[config.mk]
export PLATFORM = ihp-sg13g2
export DESIGN_NAME = alu8bit_sequencer_flat
export DESIGN_NICKNAME = d
export VERILOG_FILES = /design/src/rtl/alu8bit_sequencer_pkg.sv /design/src/rtl/alu8bit_sequencer_if.sv /design/src/rtl/alu8bit_sequencer_alu.sv /design/src/rtl/alu8bit_sequencer_fifo.sv /design/src/rtl/alu8bit_sequencer.sv /design/src/flat_wrapper.sv
export SDC_FILE = /design/constraint.sdc
export NUM_CORES = 1
export LEC_CHECK = 0
export BUFFER_PORTS_ARGS = -buffer_cell sg13g2_buf_2
export CAP_MARGIN = 10
export CELL_PAD_IN_SITES_DETAIL_PLACEMENT = 1
export CELL_PAD_IN_SITES_GLOBAL_PLACEMENT = 2
export CORE_ASPECT_RATIO = 1.1
export CORE_MARGIN = 25
export CORE_UTILIZATION = 45
export DETAILED_ROUTE_END_ITERATION = 12
export PLACE_DENSITY = 0.94
export SYNTH_ARGS = -nofsm -noshare
export SYNTH_HDL_FRONTEND = slang
export SYNTH_SLANG_ARGS = --single-unit
[constraint.sdc]
create_clock -name clk -period 7.7 [get_ports clk]
set_input_delay 1.155 -clock clk [delete_from_list [all_inputs] [get_ports clk]]
set_output_delay 1.155 -clock clk [all_outputs]
set_load 0.02 [all_outputs]
[src/rtl/alu8bit_sequencer_pkg.sv]
// Shared definitions for the ALU instruction sequencer: instruction field
// positions, opcode names and the issue-control FSM states.
package alu8bit_sequencer_pkg;

  localparam int unsigned INSTR_W = 18;
  localparam int unsigned OP_HI   = 17;
  localparam int unsigned OP_LO   = 16;
  localparam int unsigned A_HI    = 15;
  localparam int unsigned A_LO    = 8;
  localparam int unsigned B_HI    = 7;
  localparam int unsigned B_LO    = 0;

  // OP_0 add, OP_1 subtract, OP_2 unsigned multiply, OP_3 and/xor
  typedef enum logic [1:0] {
    OP_0 = 2'd0,
    OP_1 = 2'd1,
    OP_2 = 2'd2,
    OP_3 = 2'd3
  } opcode_e;

  typedef enum logic [1:0] {
    IDLE  = 2'd0,
    RUN   = 2'd1,
    STALL = 2'd2,
    DRAIN = 2'd3
  } state_e;

endpackage

[src/rtl/alu8bit_sequencer_if.sv]
// Instruction-in / result-out handshake bundle of the ALU sequencer.
interface alu8bit_sequencer_if;
  import alu8bit_sequencer_pkg::*;

  logic [INSTR_W-1:0] instr;
  logic               instr_vld;
  logic               instr_rdy;
  logic               res_vld;
  logic               res_rdy;
  logic [7:0]         res_y;
  logic [7:0]         res_y1;
  logic               res_c;
  logic               res_o;
  logic [1:0]         res_op;

  // requester / consumer side
  modport master (
    output instr, instr_vld, res_rdy,
    input  instr_rdy, res_vld, res_y, res_y1, res_c, res_o, res_op
  );

  // sequencer side
  modport slave (
    input  instr, instr_vld, res_rdy,
    output instr_rdy, res_vld, res_y, res_y1, res_c, res_o, res_op
  );
endinterface

[src/rtl/alu8bit_sequencer_alu.sv]
// Combinational 8-bit ALU: add, subtract, multiply, logic.
module alu8bit (
  input  logic [7:0] A,
  input  logic [7:0] B,
  input  logic [1:0] Opcode,
  output logic [7:0] Y,
  output logic [7:0] Y1,
  output logic       C,
  output logic       O
);
  import alu8bit_sequencer_pkg::*;

  logic [8:0]  sum;
  logic [8:0]  diff;
  logic [15:0] prod;

  assign sum  = {1'b0, A} + {1'b0, B};
  assign diff = {1'b0, A} - {1'b0, B};
  assign prod = {8'h00, A} * {8'h00, B};

  // Opcode decode; C is carry/borrow/high-half-nonzero, O is signed overflow
  always_comb begin
    Y  = '0;
    Y1 = '0;
    C  = 1'b0;
    O  = 1'b0;
    case (Opcode)
      OP_0: begin
        Y = sum[7:0];
        C = sum[8];
        O = (A[7] == B[7]) && (sum[7] != A[7]);
      end
      OP_1: begin
        Y = diff[7:0];
        C = diff[8];
        O = (A[7] != B[7]) && (diff[7] != A[7]);
      end
      OP_2: begin
        Y  = prod[7:0];
        Y1 = prod[15:8];
        C  = |prod[15:8];
      end
      OP_3: begin
        Y  = A & B;
        Y1 = A ^ B;
      end
      default: ;
    endcase
  end
endmodule

[src/rtl/alu8bit_sequencer_fifo.sv]
// Instruction FIFO with a separate occupancy counter for full/empty.
module alu_instr_fifo #(
  parameter int unsigned DEPTH = 4,
  parameter int unsigned W     = 18
) (
  input  logic         clk,
  input  logic         rst_n,
  input  logic         clr,
  input  logic         push,
  input  logic         pop,
  input  logic [W-1:0] din,
  output logic [W-1:0] head,
  output logic         full,
  output logic         empty,
  output logic         one_left
);
  localparam int unsigned AW = $clog2(DEPTH);

  logic [W-1:0] mem_q [DEPTH];
  logic [AW-1:0] wr_q, rd_q;
  logic [AW:0]   cnt_q;

  assign full     = (cnt_q == (AW+1)'(DEPTH));
  assign empty    = (cnt_q == '0);
  assign one_left = (cnt_q == (AW+1)'(1));
  assign head     = mem_q[rd_q];

  // Storage array, written at the tail on push
  always_ff @(posedge clk) begin
    if (push) mem_q[wr_q] <= din;
  end

  // Pointers and occupancy; pointers wrap naturally modulo DEPTH
  always_ff @(posedge clk or negedge rst_n) begin
    if (!rst_n) begin
      wr_q  <= '0;
      rd_q  <= '0;
      cnt_q <= '0;
    end else if (clr) begin
      wr_q  <= '0;
      rd_q  <= '0;
      cnt_q <= '0;
    end else begin
      if (push) wr_q <= wr_q + AW'(1);
      if (pop)  rd_q <= rd_q + AW'(1);
      if (push && !pop)      cnt_q <= cnt_q + (AW+1)'(1);
      else if (pop && !push) cnt_q <= cnt_q - (AW+1)'(1);
    end
  end
endmodule

[src/rtl/alu8bit_sequencer.sv]
// Queues ALU instructions, issues one per cycle, registers results with
// flags on a valid/ready port and counts overflow events.
module alu8bit_sequencer
  import alu8bit_sequencer_pkg::*;
#(
  parameter int unsigned DEPTH = 4,
  parameter int unsigned CNT_W = 8
) (
  input  logic                 clk,
  input  logic                 rst_n,
  alu8bit_sequencer_if.slave   bus,
  input  logic                 flush,
  input  logic                 stat_clr,
  output logic [CNT_W-1:0]     ovf_count,
  output logic                 busy
);
  logic [INSTR_W-1:0] head;
  logic               full, empty, one_left;
  logic               push, issue;
  logic [7:0]         alu_y, alu_y1;
  logic               alu_c, alu_o;
  logic               res_vld_q;
  logic [7:0]         res_y_q, res_y1_q;
  logic               res_c_q, res_o_q;
  logic [1:0]         res_op_q;
  logic [CNT_W-1:0]   ovf_q;
  state_e             state_q;
  logic               nxt_empty, nxt_vld, stalled;

  assign push  = bus.instr_vld && !full && !flush;
  assign issue = !empty && (!res_vld_q || bus.res_rdy) && !flush;

  alu_instr_fifo #(.DEPTH(DEPTH), .W(INSTR_W)) u_fifo (
    .clk      (clk),
    .rst_n    (rst_n),
    .clr      (flush),
    .push     (push),
    .pop      (issue),
    .din      (bus.instr),
    .head     (head),
    .full     (full),
    .empty    (empty),
    .one_left (one_left)
  );

  alu8bit u_alu (
    .A      (head[A_HI:A_LO]),
    .B      (head[B_HI:B_LO]),
    .Opcode (head[OP_HI:OP_LO]),
    .Y      (alu_y),
    .Y1     (alu_y1),
    .C      (alu_c),
    .O      (alu_o)
  );

  // Result valid: set on issue, cleared on drain or flush
  always_ff @(posedge clk or negedge rst_n) begin
    if (!rst_n)            res_vld_q <= 1'b0;
    else if (flush)        res_vld_q <= 1'b0;
    else if (issue)        res_vld_q <= 1'b1;
    else if (bus.res_rdy)  res_vld_q <= 1'b0;
  end

  // Result payload changes only on issue
  always_ff @(posedge clk or negedge rst_n) begin
    if (!rst_n) begin
      res_y_q  <= '0;
      res_y1_q <= '0;
      res_c_q  <= 1'b0;
      res_o_q  <= 1'b0;
      res_op_q <= '0;
    end else if (issue) begin
      res_y_q  <= alu_y;
      res_y1_q <= alu_y1;
      res_c_q  <= alu_c;
      res_o_q  <= alu_o;
      res_op_q <= head[OP_HI:OP_LO];
    end
  end

  // Saturating overflow counter; clear wins over increment
  always_ff @(posedge clk or negedge rst_n) begin
    if (!rst_n)                             ovf_q <= '0;
    else if (stat_clr)                      ovf_q <= '0;
    else if (issue && alu_o && ovf_q != '1) ovf_q <= ovf_q + CNT_W'(1);
  end

  // State is derived from next-cycle occupancy and result status, so IDLE
  // exactly tracks "FIFO empty and no result pending" and busy can be registered.
  assign nxt_empty = flush || (empty && !push) || (one_left && issue && !push);
  assign nxt_vld   = !flush && (issue || (res_vld_q && !bus.res_rdy));
  assign stalled   = res_vld_q && !bus.res_rdy && !empty;

  // Issue-control FSM
  always_ff @(posedge clk or negedge rst_n) begin
    if (!rst_n)                      state_q <= IDLE;
    else if (nxt_empty && !nxt_vld)  state_q <= IDLE;
    else if (nxt_empty)              state_q <= DRAIN;
    else if (stalled)                state_q <= STALL;
    else                             state_q <= RUN;
  end

  assign bus.instr_rdy = !full;
  assign bus.res_vld   = res_vld_q;
  assign bus.res_y     = res_y_q;
  assign bus.res_y1    = res_y1_q;
  assign bus.res_c     = res_c_q;
  assign bus.res_o     = res_o_q;
  assign bus.res_op    = res_op_q;
  assign ovf_count     = ovf_q;
  assign busy          = (state_q != IDLE);
endmodule

[src/flat_wrapper.sv]
// flat-port wrapper written by rule: the top's interface ports become plain ports
module alu8bit_sequencer_flat import alu8bit_sequencer_pkg::*;
#(
  parameter int unsigned DEPTH = 4,
  parameter int unsigned CNT_W = 8
)
  (clk, rst_n, flush, stat_clr, ovf_count, busy, bus_instr, bus_instr_vld, bus_res_rdy, bus_instr_rdy, bus_res_vld, bus_res_y, bus_res_y1, bus_res_c, bus_res_o, bus_res_op);
  alu8bit_sequencer_if bus_i ();
  input  logic clk;
  input  logic rst_n;
  input  logic flush;
  input  logic stat_clr;
  output logic [CNT_W-1:0] ovf_count;
  output logic busy;
  input wire logic [$bits(bus_i.instr)-1:0] bus_instr;
  input wire logic [$bits(bus_i.instr_vld)-1:0] bus_instr_vld;
  input wire logic [$bits(bus_i.res_rdy)-1:0] bus_res_rdy;
  output wire logic [$bits(bus_i.instr_rdy)-1:0] bus_instr_rdy;
  output wire logic [$bits(bus_i.res_vld)-1:0] bus_res_vld;
  output wire logic [$bits(bus_i.res_y)-1:0] bus_res_y;
  output wire logic [$bits(bus_i.res_y1)-1:0] bus_res_y1;
  output wire logic [$bits(bus_i.res_c)-1:0] bus_res_c;
  output wire logic [$bits(bus_i.res_o)-1:0] bus_res_o;
  output wire logic [$bits(bus_i.res_op)-1:0] bus_res_op;
  assign bus_i.instr = bus_instr;
  assign bus_i.instr_vld = bus_instr_vld;
  assign bus_i.res_rdy = bus_res_rdy;
  assign bus_instr_rdy = bus_i.instr_rdy;
  assign bus_res_vld = bus_i.res_vld;
  assign bus_res_y = bus_i.res_y;
  assign bus_res_y1 = bus_i.res_y1;
  assign bus_res_c = bus_i.res_c;
  assign bus_res_o = bus_i.res_o;
  assign bus_res_op = bus_i.res_op;
  alu8bit_sequencer #(.DEPTH(DEPTH), .CNT_W(CNT_W)) u_core (.clk(clk), .rst_n(rst_n), .bus(bus_i), .flush(flush), .stat_clr(stat_clr), .ovf_count(ovf_count), .busy(busy));
endmodule
======== Word-level counts from Yosys, hierarchy flattened ========
Memories as Yosys holds them, arrays and structs flattened.
Index checks and enable logic that the tools add are counted.
operators by class
  add/subtract/negate cells ............... 7
  mux-type cells .......................... 21
  reduce and logical (&&, ||, !) cells .... 38
  multipliers ............................. 1
  bitwise operators ....................... 2
  eq/ne operators ......................... 10
operator list
  cell                                                 count
  one-hot mux 8 bit (4 select lines)                   1
  logical AND 1 bit                                    17
  multiplier 8 x 8 -> 16 bit                           1
  two-way mux 8 bit                                    2
  one-hot mux 8 bit (2 select lines)                   1
  two-way mux 2 bit                                    7
  adder 8 x 8 -> 9 bit                                 1
  two-way mux 3 bit                                    3
  subtractor 8 x 8 -> 9 bit                            1
  adder 8 x 1 -> 8 bit, second input constant          1
  AND 8 bit                                            1
  logical NOT 1 bit                                    8
  inequality test 8 bit, second input constant         1
  nonzero test 2 bit                                   4
  OR reduction 8 bit                                   1
  bitwise XOR 8 bit                                    1
  nonzero test 3 bit                                   2
  two-way mux 1 bit                                    5
  adder 2 x 1 -> 2 bit, second input constant          2
  equality test 2 bit, second input constant           2
  logical OR 1 bit                                     4
  adder 3 x 1 -> 3 bit, second input constant          1
  equality test 3 x 1 -> 1 bit, second input constant  1
  equality test 3 bit, second input constant           1
  other kinds (8)                                      10
word-level totals
  output and inout bits ................... 31
  word-level logic and storage cells ...... 91
  register bits after elaboration ......... 38
  input port bits ......................... 24
  memory bits (writable) .................. 72
  memories ................................ 1
memories
  memory               depth  width  read ports  clocked after Yosys merged registers in  wr ports  RTL line                      RTL
  u_core.u_fifo.mem_q  4      18     1           0                                        1         alu8bit_sequencer_fifo.sv:19  logic [W-1:0] mem_q [DEPTH];

======== Depth between registers and ports, before layout ========
Gate-level depths: netlist (run 1).
  word-level depth ........................ 10
  depth in mapped cells ................... 22
  mapped depth without buffers ............ 16

======== Cells and area by module ========
Synthesis (run 1) repeated with hierarchy kept, for this count alone.
second synthesis, totals
  cells, all modules ...................... 1046
  area, all modules ....................... 16170.9 um^2
by module, submodules not included
  module             area an instance (um^2)  instances  cells each  sequential area each (um^2)
  alu8bit            7233.3                   1          719         0.0
  alu_instr_fifo     6517.3                   1          220         3870.1
  alu8bit_sequencer  2420.4                   1          107         1518.7

======== Least setup slack after synthesis (run 1) ========
No wires, ideal clock.
  path type ............................... register to register
  start ................................... register u_core.u_fifo.rd_q[0]
  end ..................................... register u_core.ovf_q[3], in the netlist u_core.ovf_count[3]
  stages on the path, launching flop included .. 23
  library setup time ...................... 0.122 ns
  period minus slack after synthesis ...... 2.829 ns
  data arrival time ....................... 2.707 ns
  path buffers ............................ 6
  setup slack ............................. 4.871 ns
  cell sequence ........................... dfrbpq_1 buf_8 buf_16 buf_8 mux4_1 buf_2 buf_2 a21oi_1 o21ai_1 o21ai_1 nand3_1 a21oi_1 a21oi_1 o21ai_1 a21o_1 a21oi_1 nor2_1 mux2_1 a221oi_1 buf_2 nand4_1 xor2_1 nor2_1
on the way
  longest elaborated chain between the ends .. 8
  elaborated cells on any way between the ends .. 15
ends and longest elaborated chain
  what                                                                      RTL line                                                  RTL
  from (decl)                                                               alu8bit_sequencer_fifo.sv:20                              logic [AW-1:0] wr_q, rd_q;
  from (signal assigned)                                                    alu8bit_sequencer_fifo.sv:45                              if (pop) rd_q <= rd_q + AW'(1);
  memory read (4 x 18 bit) (*)                                              --
  subtractor 8 x 8 -> 9 bit / adder 8 x 8 -> 9 bit (equally long branches)  alu8bit_sequencer_alu.sv:18, alu8bit_sequencer_alu.sv:17
  inequality test 1 bit, on equally long branches                           alu8bit_sequencer_alu.sv:36, alu8bit_sequencer_alu.sv:31
  logical AND 1 bit, on equally long branches                               alu8bit_sequencer_alu.sv:36, alu8bit_sequencer_alu.sv:31
  one-hot mux 1 bit (2 select lines) (*)                                    alu8bit_sequencer_alu.sv:27                               case (Opcode)
  logical AND 1 bit (*) (2 in series)                                       alu8bit_sequencer.sv:85                                   else if (issue && alu_o && ovf_q != '1) ovf_q <= ovf_q + CNT_W'(1);
  nonzero test 2 bit (no line) (*)                                          --
  to (signal assigned)                                                      alu8bit_sequencer.sv:85
  to (decl)                                                                 alu8bit_sequencer.sv:26                                   logic [CNT_W-1:0] ovf_q;
Every way passes the cells marked *; elsewhere a longest branch is shown, timed or not.
A chain may end at the register's enable or synchronous reset.

======== Worst setup path after layout (run 1) ========
  start ................................... register u_core.u_fifo.rd_q[0]
  end ..................................... register u_core.res_y1_q[6], in the netlist u_core.bus.res_y1[6]
on the way
  longest elaborated chain between the ends .. 3
  elaborated cells on any way between the ends .. 6
ends and longest elaborated chain
  what                                                      RTL line                     RTL
  memory read (4 x 18 bit) (*)                              --
  multiplier 8 x 8 -> 16 bit, or another cell as far along  alu8bit_sequencer_alu.sv:19  assign prod = {8'h00, A} * {8'h00, B};
  one-hot mux 8 bit (2 select lines) (*)                    alu8bit_sequencer_alu.sv:27
  to (signal assigned)                                      alu8bit_sequencer.sv:74      res_y1_q <= alu_y1;
  to (decl)                                                 alu8bit_sequencer.sv:23      logic [7:0] res_y_q, res_y1_q;
Marked as above.

==> impl_summary.log, run 1 <==
INFO  metric io_pins = 55
INFO  metric crit_required = slightly below 8 ns
INFO  metric postSynthAreaPerCell = around 15 um2
INFO  metric grt_pass1_vias = just under 8000
INFO  metric synth_warnings = 1
INFO  metric hold_viol = 0
INFO  metric ys_top_cells_by_area = sg13g2_dfrbpq_1, sg13g2_mux2_1, sg13g2_xnor2_1
INFO  metric synth-seq-area-share = 0.3455
INFO  metric grt_max_degree = 17
INFO  metric multi_input_comb_area = 9232 um2
INFO  metric crit_path_top_delay_cell = sg13g2_mux4_1
INFO  metric unrepaired_setup_endpoints_after_global_routing = false
INFO  metric status = finished, violations left
INFO  metric layout_min_cycle_time = around 4 ns
INFO  metric globalRouteOverflowTotal = 0
INFO  metric finalSetupTns = 0 ns
INFO  metric detail_route.first_pass.iterations = 4
INFO  metric critical_path_class = reg -> reg
INFO  metric path_clk_slew = 0.03 ns
INFO  metric grt_first_pass_wirelength = 53140 um
INFO  metric global_route.usage.total = 0.08016
INFO  metric cts_tree = built
INFO  metric violations_in_the_final_reports = fanout limit
INFO  metric relSlewSlack = 0.7855
INFO  metric grt_antenna_before_repair = 0
INFO  metric drt-wirelength-per-cell = around 29 um
INFO  metric drv_fanout = 1
INFO  metric metal4_length = about 830 um
INFO  metric finalInstanceArea = 17060 um2
INFO  metric num-nets-final = approximately 1200
INFO  metric cpPeakStageDelay = ~0.37 ns
INFO  metric drt_wl_total = 33260 um
INFO  metric cts-resized-gates = 0
INFO  metric tightest_slew = 0.5379 ns
INFO  metric detail_route.wirelength.metal2 = 18540 um
INFO  metric post-synth-top-area-cell = sg13g2_dfrbpq_1
INFO  metric filler_cell_count = 2397
INFO  metric numCtsBuffers = 17
INFO  metric die_h = approximately 250 um
INFO  metric hpwl_after_dpl = 26190 um
INFO  metric post_route_cells_drive_above_1_share = 0.06427
INFO  metric rows = 51
INFO  metric dominant_cell_by_count_in_the_synthesized_netlist = sg13g2_nand2_1
INFO  metric cts_hold_buffers = 0
INFO  metric floorplan.die_area = 55800 um2
INFO  metric seq_area = approximately 5400 um2
INFO  metric drcViolationCount = 0
INFO  metric fin_crit_sh = 0.5189
INFO  metric clock_insertion_delay_at_the_later_pin_of_the_skew_report = between 0.3 and 0.4 ns
INFO  metric final.setup_skew = approximately 0.014 ns
INFO  metric synth_comb_area_leader = simple AND/OR/NAND/NOR gates
INFO  metric ctsHtreeMaxLevel = 4
INFO  metric max-cap-violations = 0
INFO  metric ys_dominant_reg_cell = sg13g2_dfrbpq_1
INFO  metric critical_path.endpoint_type = register
INFO  metric worst_setup_path_start_kind = register
INFO  metric area_share_of_the_leading_cell_type_in_the_synthesized_netlist = 0.3455
INFO  metric route.metal3.wl = ~14000 um
INFO  metric tapCellCount = 0
INFO  metric area_of_the_mapped_netlist = 15600 um2
INFO  metric timing.critical_path.fanout_max = 8
INFO  metric vias = 7479
INFO  metric synth_mux_area_frac = 0.1427
INFO  metric cp_common_cell = sg13g2_xnor2_1
INFO  metric place_area = 16300 um2
INFO  metric critical_path.cell_chain = buf_1, mux4_1, buf_1, and2_1, xnor2_1, xnor2_1, xor2_1, a21o_1, xor2_1, xnor2_1, a221oi_1, nor2_1, a221oi_1, nor3_2, o21ai_1, and3_1, o21ai_1, a22oi_1
INFO  metric initial_core_util = 0.4581
INFO  metric layout-area-overhead-vs-synth = 9.398%
INFO  metric ant_nets = 0
INFO  metric drt_iter0_drc = approximately 410
INFO  metric synth.top_cells.by_count = sg13g2_nand2_1, sg13g2_dfrbpq_1, sg13g2_mux2_1, sg13g2_o21ai_1, sg13g2_nor2_1
INFO  metric arrival_worst_endpoint = approximately 4.2 ns
INFO  metric post_synth_inst_count = 1034
INFO  metric finalMaxSlewViolations = 0
INFO  metric achievable-frequency = 0.2503 GHz
INFO  metric synth_xor_xnor_area_share = 0.09771
INFO  metric synth_cell_type_count = 35
INFO  metric uppermost_metal_layer_occupied_by_signal_nets = Metal4
INFO  metric crit_family = compound AO/OA/AOI/OAI gates
INFO  metric numClockSinks = 110
INFO  metric report.final.setup_viol = 0
INFO  metric n_antenna_cell = 0
INFO  metric clockRootBuffer = sg13g2_buf_8
INFO  metric die-width = 227.5 um
INFO  metric synth_simple_gate_area_share = 0.2103
INFO  metric replace_congestion = between 0.4 and 0.5
INFO  metric post_drt_via_cell_ratio = 6.409
INFO  metric clock_path_buffers = 2
INFO  metric cts_setup_buffers = 0
INFO  metric crit_buf_inv = 2
INFO  metric port_buffers = 54
INFO  metric synth.ff_latch_count = 110
INFO  metric synth_compound_area_frac = 0.1411
INFO  metric fp.coreArea = 34050 um2
INFO  metric type_of_the_most_critical_hold_path = reg -> reg
[worst paths after layout]
path | startpoint | endpoint | slack, ns | cells after the start
setup / recovery | u_core.u_fifo.rd_q[0] | u_core.bus.res_y1[6] | 3.70 | 18
hold / removal | u_core.bus.res_op[1] | u_core.bus.res_op[1] | 0.29 | 2
setup reg to reg | u_core.u_fifo.rd_q[0] | u_core.bus.res_y1[6] | 3.70 | 18
hold reg to reg | u_core.bus.res_op[1] | u_core.bus.res_op[1] | 0.29 | 2
max in group asynchronous | rst_n | u_core.bus.res_y[6] | 5.85 | 4
min in group asynchronous | rst_n | u_core.bus.res_vld | 1.07 | 1
[worst reg2reg max path: stages, from the launching register on]
cell             delay [ns]
sg13g2_dfrbpq_1        0.33
sg13g2_buf_1           0.32
sg13g2_mux4_1          0.38
sg13g2_buf_1           0.18
sg13g2_and2_1          0.14
sg13g2_xnor2_1         0.12
sg13g2_xnor2_1         0.23
sg13g2_xor2_1          0.25
sg13g2_a21o_1          0.18
sg13g2_xor2_1          0.13
sg13g2_xnor2_1         0.16
sg13g2_a221oi_1        0.34
sg13g2_nor2_1          0.16
sg13g2_a221oi_1        0.34
sg13g2_nor3_2          0.13
sg13g2_o21ai_1         0.16
sg13g2_and3_1          0.16
sg13g2_o21ai_1         0.07
sg13g2_a22oi_1         0.11
[layout make-up]
| cell class | count | area share |
|---|---|---|
| clock buffers | 17 | 0.04391 |
| clock inverters | 2 | 0.0006380 |
| inverters | 30 | 0.009569 |
| multi-input cells | 812 | 0.5410 |
| flip-flops and latches | 110 | 0.3158 |
| tie cells | 72 | 0.03062 |
| repair buffers | 124 | 0.05848 |
[flip-flops by register name (all words and copies together) (netlist names)]
register and count:
u_core.u_fifo.mem_q 72, u_core.bus.res_y1 8, u_core.bus.res_y 8, u_core.ovf_count 8, u_core.u_fifo.cnt_q 3, u_core.bus.res_op 2, u_core.state_q 2, u_core.u_fifo.rd_q 2
u_core.u_fifo.wr_q 2, u_core.bus.res_c 1, u_core.bus.res_o 1, u_core.bus.res_vld 1
[stage by stage]
stage	std cells	worst slack (ns)	utilization	hold WS [ns]
floorplan	1105	4.871	-	0.2986
global placement	1148	3.910	0.4788	0.2715
detailed placement	1148	3.757	0.4788	0.2765
CTS	1167	3.690	0.5011	0.2852
global route	1167	3.358	0.5011	0.3054
finish	1167	3.705	0.5011	0.2856
[cell usage in the layout, fill, tap and decap left out, drive strengths merged, types with 72 or more instances in the layout]
master	synthesis	final
nor2	75	75
buf	81	141
xnor2	74	74
o21ai	85	85
tiehi	1	72
mux2	87	87
a21oi	72	72
nand2	128	128
dfrbpq	110	110
[metal layers]
layer   up-vias  global-route usage
Metal1     3884                   -
Metal4        0           0.0003864
Metal3      135              0.1214
Metal2     3460              0.2073
Metal5        -                   0
[cell families (layout without fill, tap and decap cells)]
family | Yosys count | count (layout)
simple gates | 384 | 384
xor+xnor | 105 | 105
buf+inv | 111 | 173
mux | 104 | 104
compound gates | 219 | 219
flops | 110 | 110
other cells | 1 | 72
Power of run 1 is left out: the tool's default activity adds up to more than one toggle a clock period on the data nets, which glitch-free logic cannot reach.
==> inputs of run 2 (changes only) <==
CORE_UTILIZATION = 37   (was 45)
PLACE_DENSITY = 0.83   (was 0.94)
clock period = 3.4 ns   (was 7.7 ns; I/O delays follow)
==> run 2 against run 1 <==
Against the previous run:
- the flow still finishes with violations (fanout limit)
- register-to-register slack worse by 3.5 ns
- sequential share of layout area down 1.6 points
- cell area grew 5.3%
- clock-buffer cell count did not move
- flip-flop and latch count unchanged
- core utilization fell by 6.6 points
- wire length rose by 3.0%
==> impl_summary.log, run 2 (synthesis results as in run 1) <==
INFO  metric filler_cell_count = 2944
INFO  metric cts_tree = built
INFO  metric die_h = 265.3 um
INFO  metric fp.coreArea = 41250 um2
INFO  metric clock_path_buffers = 2
INFO  metric layout.core_utilization = 0.4354
INFO  metric grt_first_pass_wirelength = 53090 um
INFO  metric layout-area-overhead-vs-synth = 15.14%
INFO  metric die-width = 245.8 um
INFO  metric numClockSinks = 110
INFO  metric n_antenna_cell = 0
INFO  metric worstReg2RegEnd = u_core.bus.res_c
INFO  metric multi_input_comb_area = 9306 um2
INFO  metric ctsHtreeMaxLevel = 4
INFO  metric port_buffers = 54
INFO  metric critical_path_class = reg -> reg
INFO  metric grt_max_degree = 17
INFO  metric grt_pass1_vias = about 8000
INFO  metric mostFrequentLayoutCells = sg13g2_nand2_1, sg13g2_buf_1, sg13g2_dfrbpq_1
INFO  metric timing.critical_path.fanout_max = 8
INFO  metric crit_buf_inv = 6
INFO  metric critical_path.cell_chain = buf_8, buf_4, mux4_1, buf_8, and2_1, a221oi_1, buf_2, o21ai_1, a221oi_1, a21o_1, nand4_1, nor3_1, a221oi_1, buf_2, o21ai_1, a221oi_1, buf_2, o21ai_1, a21o_1, a21oi_1, nor4_1, a22oi_1
INFO  metric reg2reg_from = u_core.u_fifo.rd_q[0]
INFO  metric critical_path.endpoint_type = register
INFO  metric post_drt_via_cell_ratio = ~6
INFO  metric grt_antenna_before_repair = 0
INFO  metric crit_required = 3.57 ns
INFO  metric type_of_the_most_critical_hold_path = reg -> reg
INFO  metric violations_in_the_final_reports = fanout limit
INFO  metric status = finished, violations left
INFO  metric worst-r2r-setup-slack = 0.20 ns
INFO  metric cts_hold_buffers = 0
INFO  metric arrival_worst_endpoint = 3.37 ns
INFO  metric drcViolationCount = 0
INFO  metric finalHoldWorstSlack = between 0.2 and 0.3 ns
INFO  metric max-cap-violations = 0
INFO  metric min_to = u_core.bus.res_y1[0]
INFO  metric drv_fanout = 1
INFO  metric min_path_cells = 2
INFO  metric regMostFlops = u_core.u_fifo.mem_q
INFO  metric seq_area = 5391 um2
INFO  metric tightest_slew = a little under 0.8 ns
INFO  metric rows = 56
INFO  metric global_route.usage.total = 0.06860
INFO  metric final.setup_skew = approximately 0.013 ns
INFO  metric fin_crit_sh = 0.9406
INFO  metric crit_path_top_delay_cell = sg13g2_mux4_1
INFO  metric numCtsBuffers = 17
INFO  metric unrepaired_setup_endpoints_after_global_routing = true
INFO  metric relSlewSlack = 0.6895
INFO  metric drt_wl_total = 34280 um
INFO  metric cpPeakStageDelay = about 0.26 ns
INFO  metric clockRootBuffer = sg13g2_buf_8
INFO  metric most_common_library_cell_in_the_layout_ignoring_fill_and_taps = sg13g2_nand2_1
INFO  metric achievable-frequency = 0.3127 GHz
INFO  metric initial_core_util = 0.3781
INFO  metric report.final.setup_viol = 0
INFO  metric crit_family = compound AO/OA/AOI/OAI gates
INFO  metric min-delay-start = u_core.bus.res_y1[0]
INFO  metric largest_reg_flops = 72
INFO  metric cp_common_cell = sg13g2_a221oi_1
INFO  metric worst_setup_path_start_kind = register
INFO  metric finalMaxSlewViolations = 0
INFO  metric globalRouteOverflowTotal = 0
INFO  metric r2r.worst_path.cells = 22
INFO  metric hold_viol = 0
INFO  metric tapCellCount = 0
INFO  metric clock_insertion_delay_at_the_later_pin_of_the_skew_report = 0.31 ns
INFO  metric num-nets-final = 1279
INFO  metric replace_congestion = ~0.47
INFO  metric layout_min_cycle_time = around 3.2 ns
INFO  metric hpwl_after_dpl = 27130 um
INFO  metric vias = 7726
INFO  metric detail_route.first_pass.iterations = 4
INFO  metric io_pins = 55
INFO  metric post_route_cells_drive_above_1_share = 0.1076
INFO  metric ant_nets = 0
INFO  metric drt_iter0_drc = approximately 430
INFO  metric path_clk_slew = ~0.030 ns
INFO  metric floorplan.die_area = 65210 um2
INFO  metric drt-wirelength-per-cell = approximately 27 um
## run 2: cell types whose count changed in the layout (fill, tap and decap cells not counted), sizes merged
cell  change
buf      +88
## run 2: final cells by class
| class | instances | share of cell area |
|---|---|---|
| multi-input combinational | 812 | 0.5181 |
| clock buffer | 17 | 0.04172 |
| tie | 72 | 0.02909 |
| timing repair buffer | 212 | 0.1009 |
| sequential | 110 | 0.3001 |
| inverter | 30 | 0.009395 |
| clock inverter | 2 | 0.0006061 |
## run 2: worst register-to-register path, stage delays in order, from the launching register on
cell	delay (ns)
sg13g2_dfrbpq_1	0.21
sg13g2_buf_8	0.12
sg13g2_buf_4	0.14
sg13g2_mux4_1	0.26
sg13g2_buf_8	0.10
sg13g2_and2_1	0.13
sg13g2_a221oi_1	0.15
sg13g2_buf_2	0.12
sg13g2_o21ai_1	0.09
sg13g2_a221oi_1	0.19
sg13g2_a21o_1	0.13
sg13g2_nand4_1	0.17
sg13g2_nor3_1	0.12
sg13g2_a221oi_1	0.06
sg13g2_buf_2	0.11
sg13g2_o21ai_1	0.15
sg13g2_a221oi_1	0.07
sg13g2_buf_2	0.11
sg13g2_o21ai_1	0.13
sg13g2_a21o_1	0.14
sg13g2_a21oi_1	0.10
sg13g2_nor4_1	0.18
sg13g2_a22oi_1	0.08
## run 2: through the flow
stage / TNS, ns / setup WS [ns] / instance area (um2) / cells
floorplan: 0 / 0.5711 / 16110 / 1105
global placement: 0 / 0.1039 / 16600 / 1178
detailed placement: 0 / 0.006945 / 16600 / 1178
CTS: 0 / 0.005634 / 17390 / 1200
global route: -0.3003 / -0.08755 / 17960 / 1255
finish: 0 / 0.2019 / 17960 / 1255
## run 2: worst max path at each step
stage,from,slack [ns],to,cells after the start
2_1_floorplan,u_core.u_fifo.rd_q[0],0.57,u_core.ovf_count[3],22
3_3_place_gp,u_core.u_fifo.rd_q[0],0.10,u_core.bus.res_c,19
3_5_place_dp,u_core.u_fifo.rd_q[0],0.007,u_core.bus.res_y1[6],19
4_1_cts,u_core.u_fifo.rd_q[0],0.006,u_core.bus.res_y1[6],19
5_1_grt,u_core.u_fifo.rd_q[0],-0.09,u_core.bus.res_y1[6],22
6_report,u_core.u_fifo.rd_q[0],0.20,u_core.bus.res_c,22
## run 2: what timing repair did
item	4_1_cts	5_1_grt
setup endpoints to repair	3	16
gates resized for setup	0	39
pin swaps	2	43
setup buffers	3	55
## run 2: metal layers
layer / wire (um) / GRT usage
Metal5: 0 / 0
Metal2: 19490 / 0.1795
Metal3: 14310 / 0.1036
Metal4: 477 / 0
Power of run 2 is left out for the same reason.
==> inputs of run 3 (changes only) <==
CORE_UTILIZATION = 38   (was 37)
CTS_BUF_LIST = sg13g2_buf_8   (was unset)
PLACE_DENSITY = 0.85   (was 0.83)
==> run 3 against run 2 <==
Against the previous run:
- clock skew is 0.0062 ns higher
- cell area is 3.6% lower
- sequential share of layout area up 1.1 points
- via count is 2.3% lower
- first-iteration DRC count shrank 26%
- die area decreased by 2.1%
- worst setup slack worse by 0.015 ns
- register-to-register slack about the same
- the run still ends with fanout limit unresolved
- non-clock buffer count fell by 33
- maximum frequency decreased by 0.46%
- global-route usage is 0.12 points higher
==> impl_summary.log, run 3 (synthesis results as in run 1) <==
INFO  metric status = finished, violations left
INFO  metric violations_in_the_final_reports = fanout limit
INFO  metric worst_setup_path_start_kind = register
INFO  metric cts_tree = built
INFO  metric hold_viol = 0
INFO  metric ctsHtreeMaxLevel = 4
INFO  metric detail_route.wirelength.metal2 = about 19000 um
INFO  metric critical_path.endpoint_type = register
INFO  metric fin_crit_sh = 0.9450
INFO  metric die_h = 262.5 um
INFO  metric num-nets-final = roughly 1200
INFO  metric regMostFlops = u_core.u_fifo.mem_q
INFO  metric initial_core_util = 0.3898
INFO  metric drt-wirelength-per-cell = roughly 27 um
INFO  metric tightest_slew = 0.9724 ns
INFO  metric report.final.setup_viol = 0
INFO  metric timing.critical_path.fanout_max = 8
INFO  metric global_route.usage.total = 0.06979
INFO  metric rows = 55
INFO  metric io_pins = 55
INFO  metric arrival_worst_endpoint = 3.33 ns
INFO  metric largest_reg_flops = between 70 and 80
INFO  metric fp.coreArea = 40020 um2
INFO  metric die-width = 243.2 um
INFO  metric port_buffers = 54
INFO  metric metal4_length = 511 um
INFO  metric finalSetupTns = 0 ns
INFO  metric hpwl_after_dpl = 26680 um
INFO  metric tapCellCount = 0
INFO  metric grt_first_pass_wirelength = 52240 um
INFO  metric critical_path_class = reg -> reg
INFO  metric mostFrequentLayoutCells = sg13g2_nand2_1, sg13g2_dfrbpq_1, sg13g2_buf_1
INFO  metric achievable-frequency = 0.3112 GHz
INFO  metric relSlewSlack = 0.6122
INFO  metric route.metal3.wl = 14240 um
INFO  metric clock_insertion_delay_at_the_later_pin_of_the_skew_report = 0.25 ns
INFO  metric drv_fanout = 1
INFO  metric finalMaxSlewViolations = 0
INFO  metric clockRootBuffer = sg13g2_buf_8
INFO  metric drt_wl_total = 33520 um
INFO  metric final.setup_skew = 0.01878 ns
INFO  metric grt_max_degree = 17
INFO  metric floorplan.die_area = 63830 um2
INFO  metric most_common_library_cell_in_the_layout_ignoring_fill_and_taps = sg13g2_nand2_1
INFO  metric seq_area = between 5000 and 6000 um2
INFO  metric globalRouteOverflowTotal = 0
INFO  metric crit_required = 3.52 ns
INFO  metric path_clk_slew = 0.04 ns
INFO  metric grt_antenna_before_repair = 0
INFO  metric layout-area-overhead-vs-synth = 10.95%
INFO  metric post_drt_via_cell_ratio = 6.177
INFO  metric grt_pass1_vias = 7876
INFO  metric layout_min_cycle_time = 3.213 ns
INFO  metric vias = 7548
INFO  metric max-cap-violations = 0
INFO  metric n_antenna_cell = 0
INFO  metric drt_iter0_drc = 315
INFO  metric drcViolationCount = 0
INFO  metric replace_congestion = 0.4900
INFO  metric type_of_the_most_critical_hold_path = reg -> reg
INFO  metric post_route_cells_drive_above_1_share = 0.09574
INFO  metric numCtsBuffers = 17
INFO  metric ant_nets = 0
INFO  metric numClockSinks = 110
INFO  metric clock_path_buffers = 2
INFO  metric filler_cell_count = 2863
INFO  metric multi_input_comb_area = approximately 9000 um2
INFO  metric detail_route.first_pass.iterations = 5
==> run 3: cell count changes in the layout (fill, tap and decap cells not counted), sizes merged <==
cell / previous run / this run
buf: 229 / 196
==> run 3: what timing repair did <==
item,in CTS,in global routing
gates resized for setup,2,12
setup buffers,6,28
setup endpoints to repair,5,13
pin swaps,1,11
hold buffers,0,0
cloned,0,0
==> run 3: stage by stage <==
stage / hold slack (ns) / util / cell area [um2] / setup WS [ns] / cells
after floorplan: 0.2986 / - / 16110 / 0.5711 / 1105
after global placement: 0.2727 / 0.4132 / 16530 / 0.05003 / 1169
after detailed placement: 0.2761 / 0.4132 / 16530 / -0.02873 / 1169
after CTS: 0.2861 / 0.4248 / 17000 / 0.03021 / 1194
after global routing: 0.3062 / 0.4325 / 17310 / -0.01062 / 1222
final: 0.2829 / 0.4325 / 17310 / 0.1871 / 1222
==> run 3: worst paths after layout <==
check	startpoint	to	slack (ns)	depth (start not counted)
worst max-delay path	u_core.u_fifo.rd_q[0]	u_core.bus.res_c	0.19	21
worst min-delay path	u_core.bus.res_y1[4]	u_core.bus.res_y1[4]	0.28	2
worst max register to register	u_core.u_fifo.rd_q[0]	u_core.bus.res_c	0.19	21
worst min register to register	u_core.bus.res_y1[4]	u_core.bus.res_y1[4]	0.28	2
max in group asynchronous	rst_n	u_core.bus.res_y[6]	2.16	4
min in group asynchronous	rst_n	u_core.state_q[1]	0.46	1
==> run 3: layout make-up <==
type,instances,share of cell area
multi-input cells,812,0.5356
clock inverters,2,0.0006291
repair buffers,179,0.08943
flip-flops and latches,110,0.3115
tie cells,72,0.03020
inverters,30,0.009436
clock buffers,17,0.02317
==> run 3: worst max-delay path, cell delays in order, from the launching register on <==
cell,delay [ns]
sg13g2_dfrbpq_2,0.23
sg13g2_buf_8,0.11
sg13g2_mux4_1,0.24
sg13g2_buf_2,0.13
sg13g2_buf_1,0.14
sg13g2_nand2_1,0.12
sg13g2_o21ai_1,0.16
sg13g2_and2_1,0.14
sg13g2_xnor2_1,0.13
sg13g2_xor2_1,0.13
sg13g2_buf_2,0.12
sg13g2_mux2_1,0.20
sg13g2_and3_1,0.11
sg13g2_or4_1,0.25
sg13g2_nand2_1,0.07
sg13g2_a221oi_1,0.08
sg13g2_buf_2,0.12
sg13g2_o21ai_1,0.13
sg13g2_a21o_1,0.13
sg13g2_a21oi_1,0.10
sg13g2_nor4_1,0.17
sg13g2_a22oi_1,0.08
==> run 3: per-layer routing <==
metal	vias to the layer above	track usage	part of all wire
Metal5	-	0	0.0012
Metal2	3474	0.1763	0.56
Metal1	3983	-	-
Metal4	2	0.0003382	0.015
Metal3	89	0.1091	0.42
Power of run 3 is left out for the same reason.
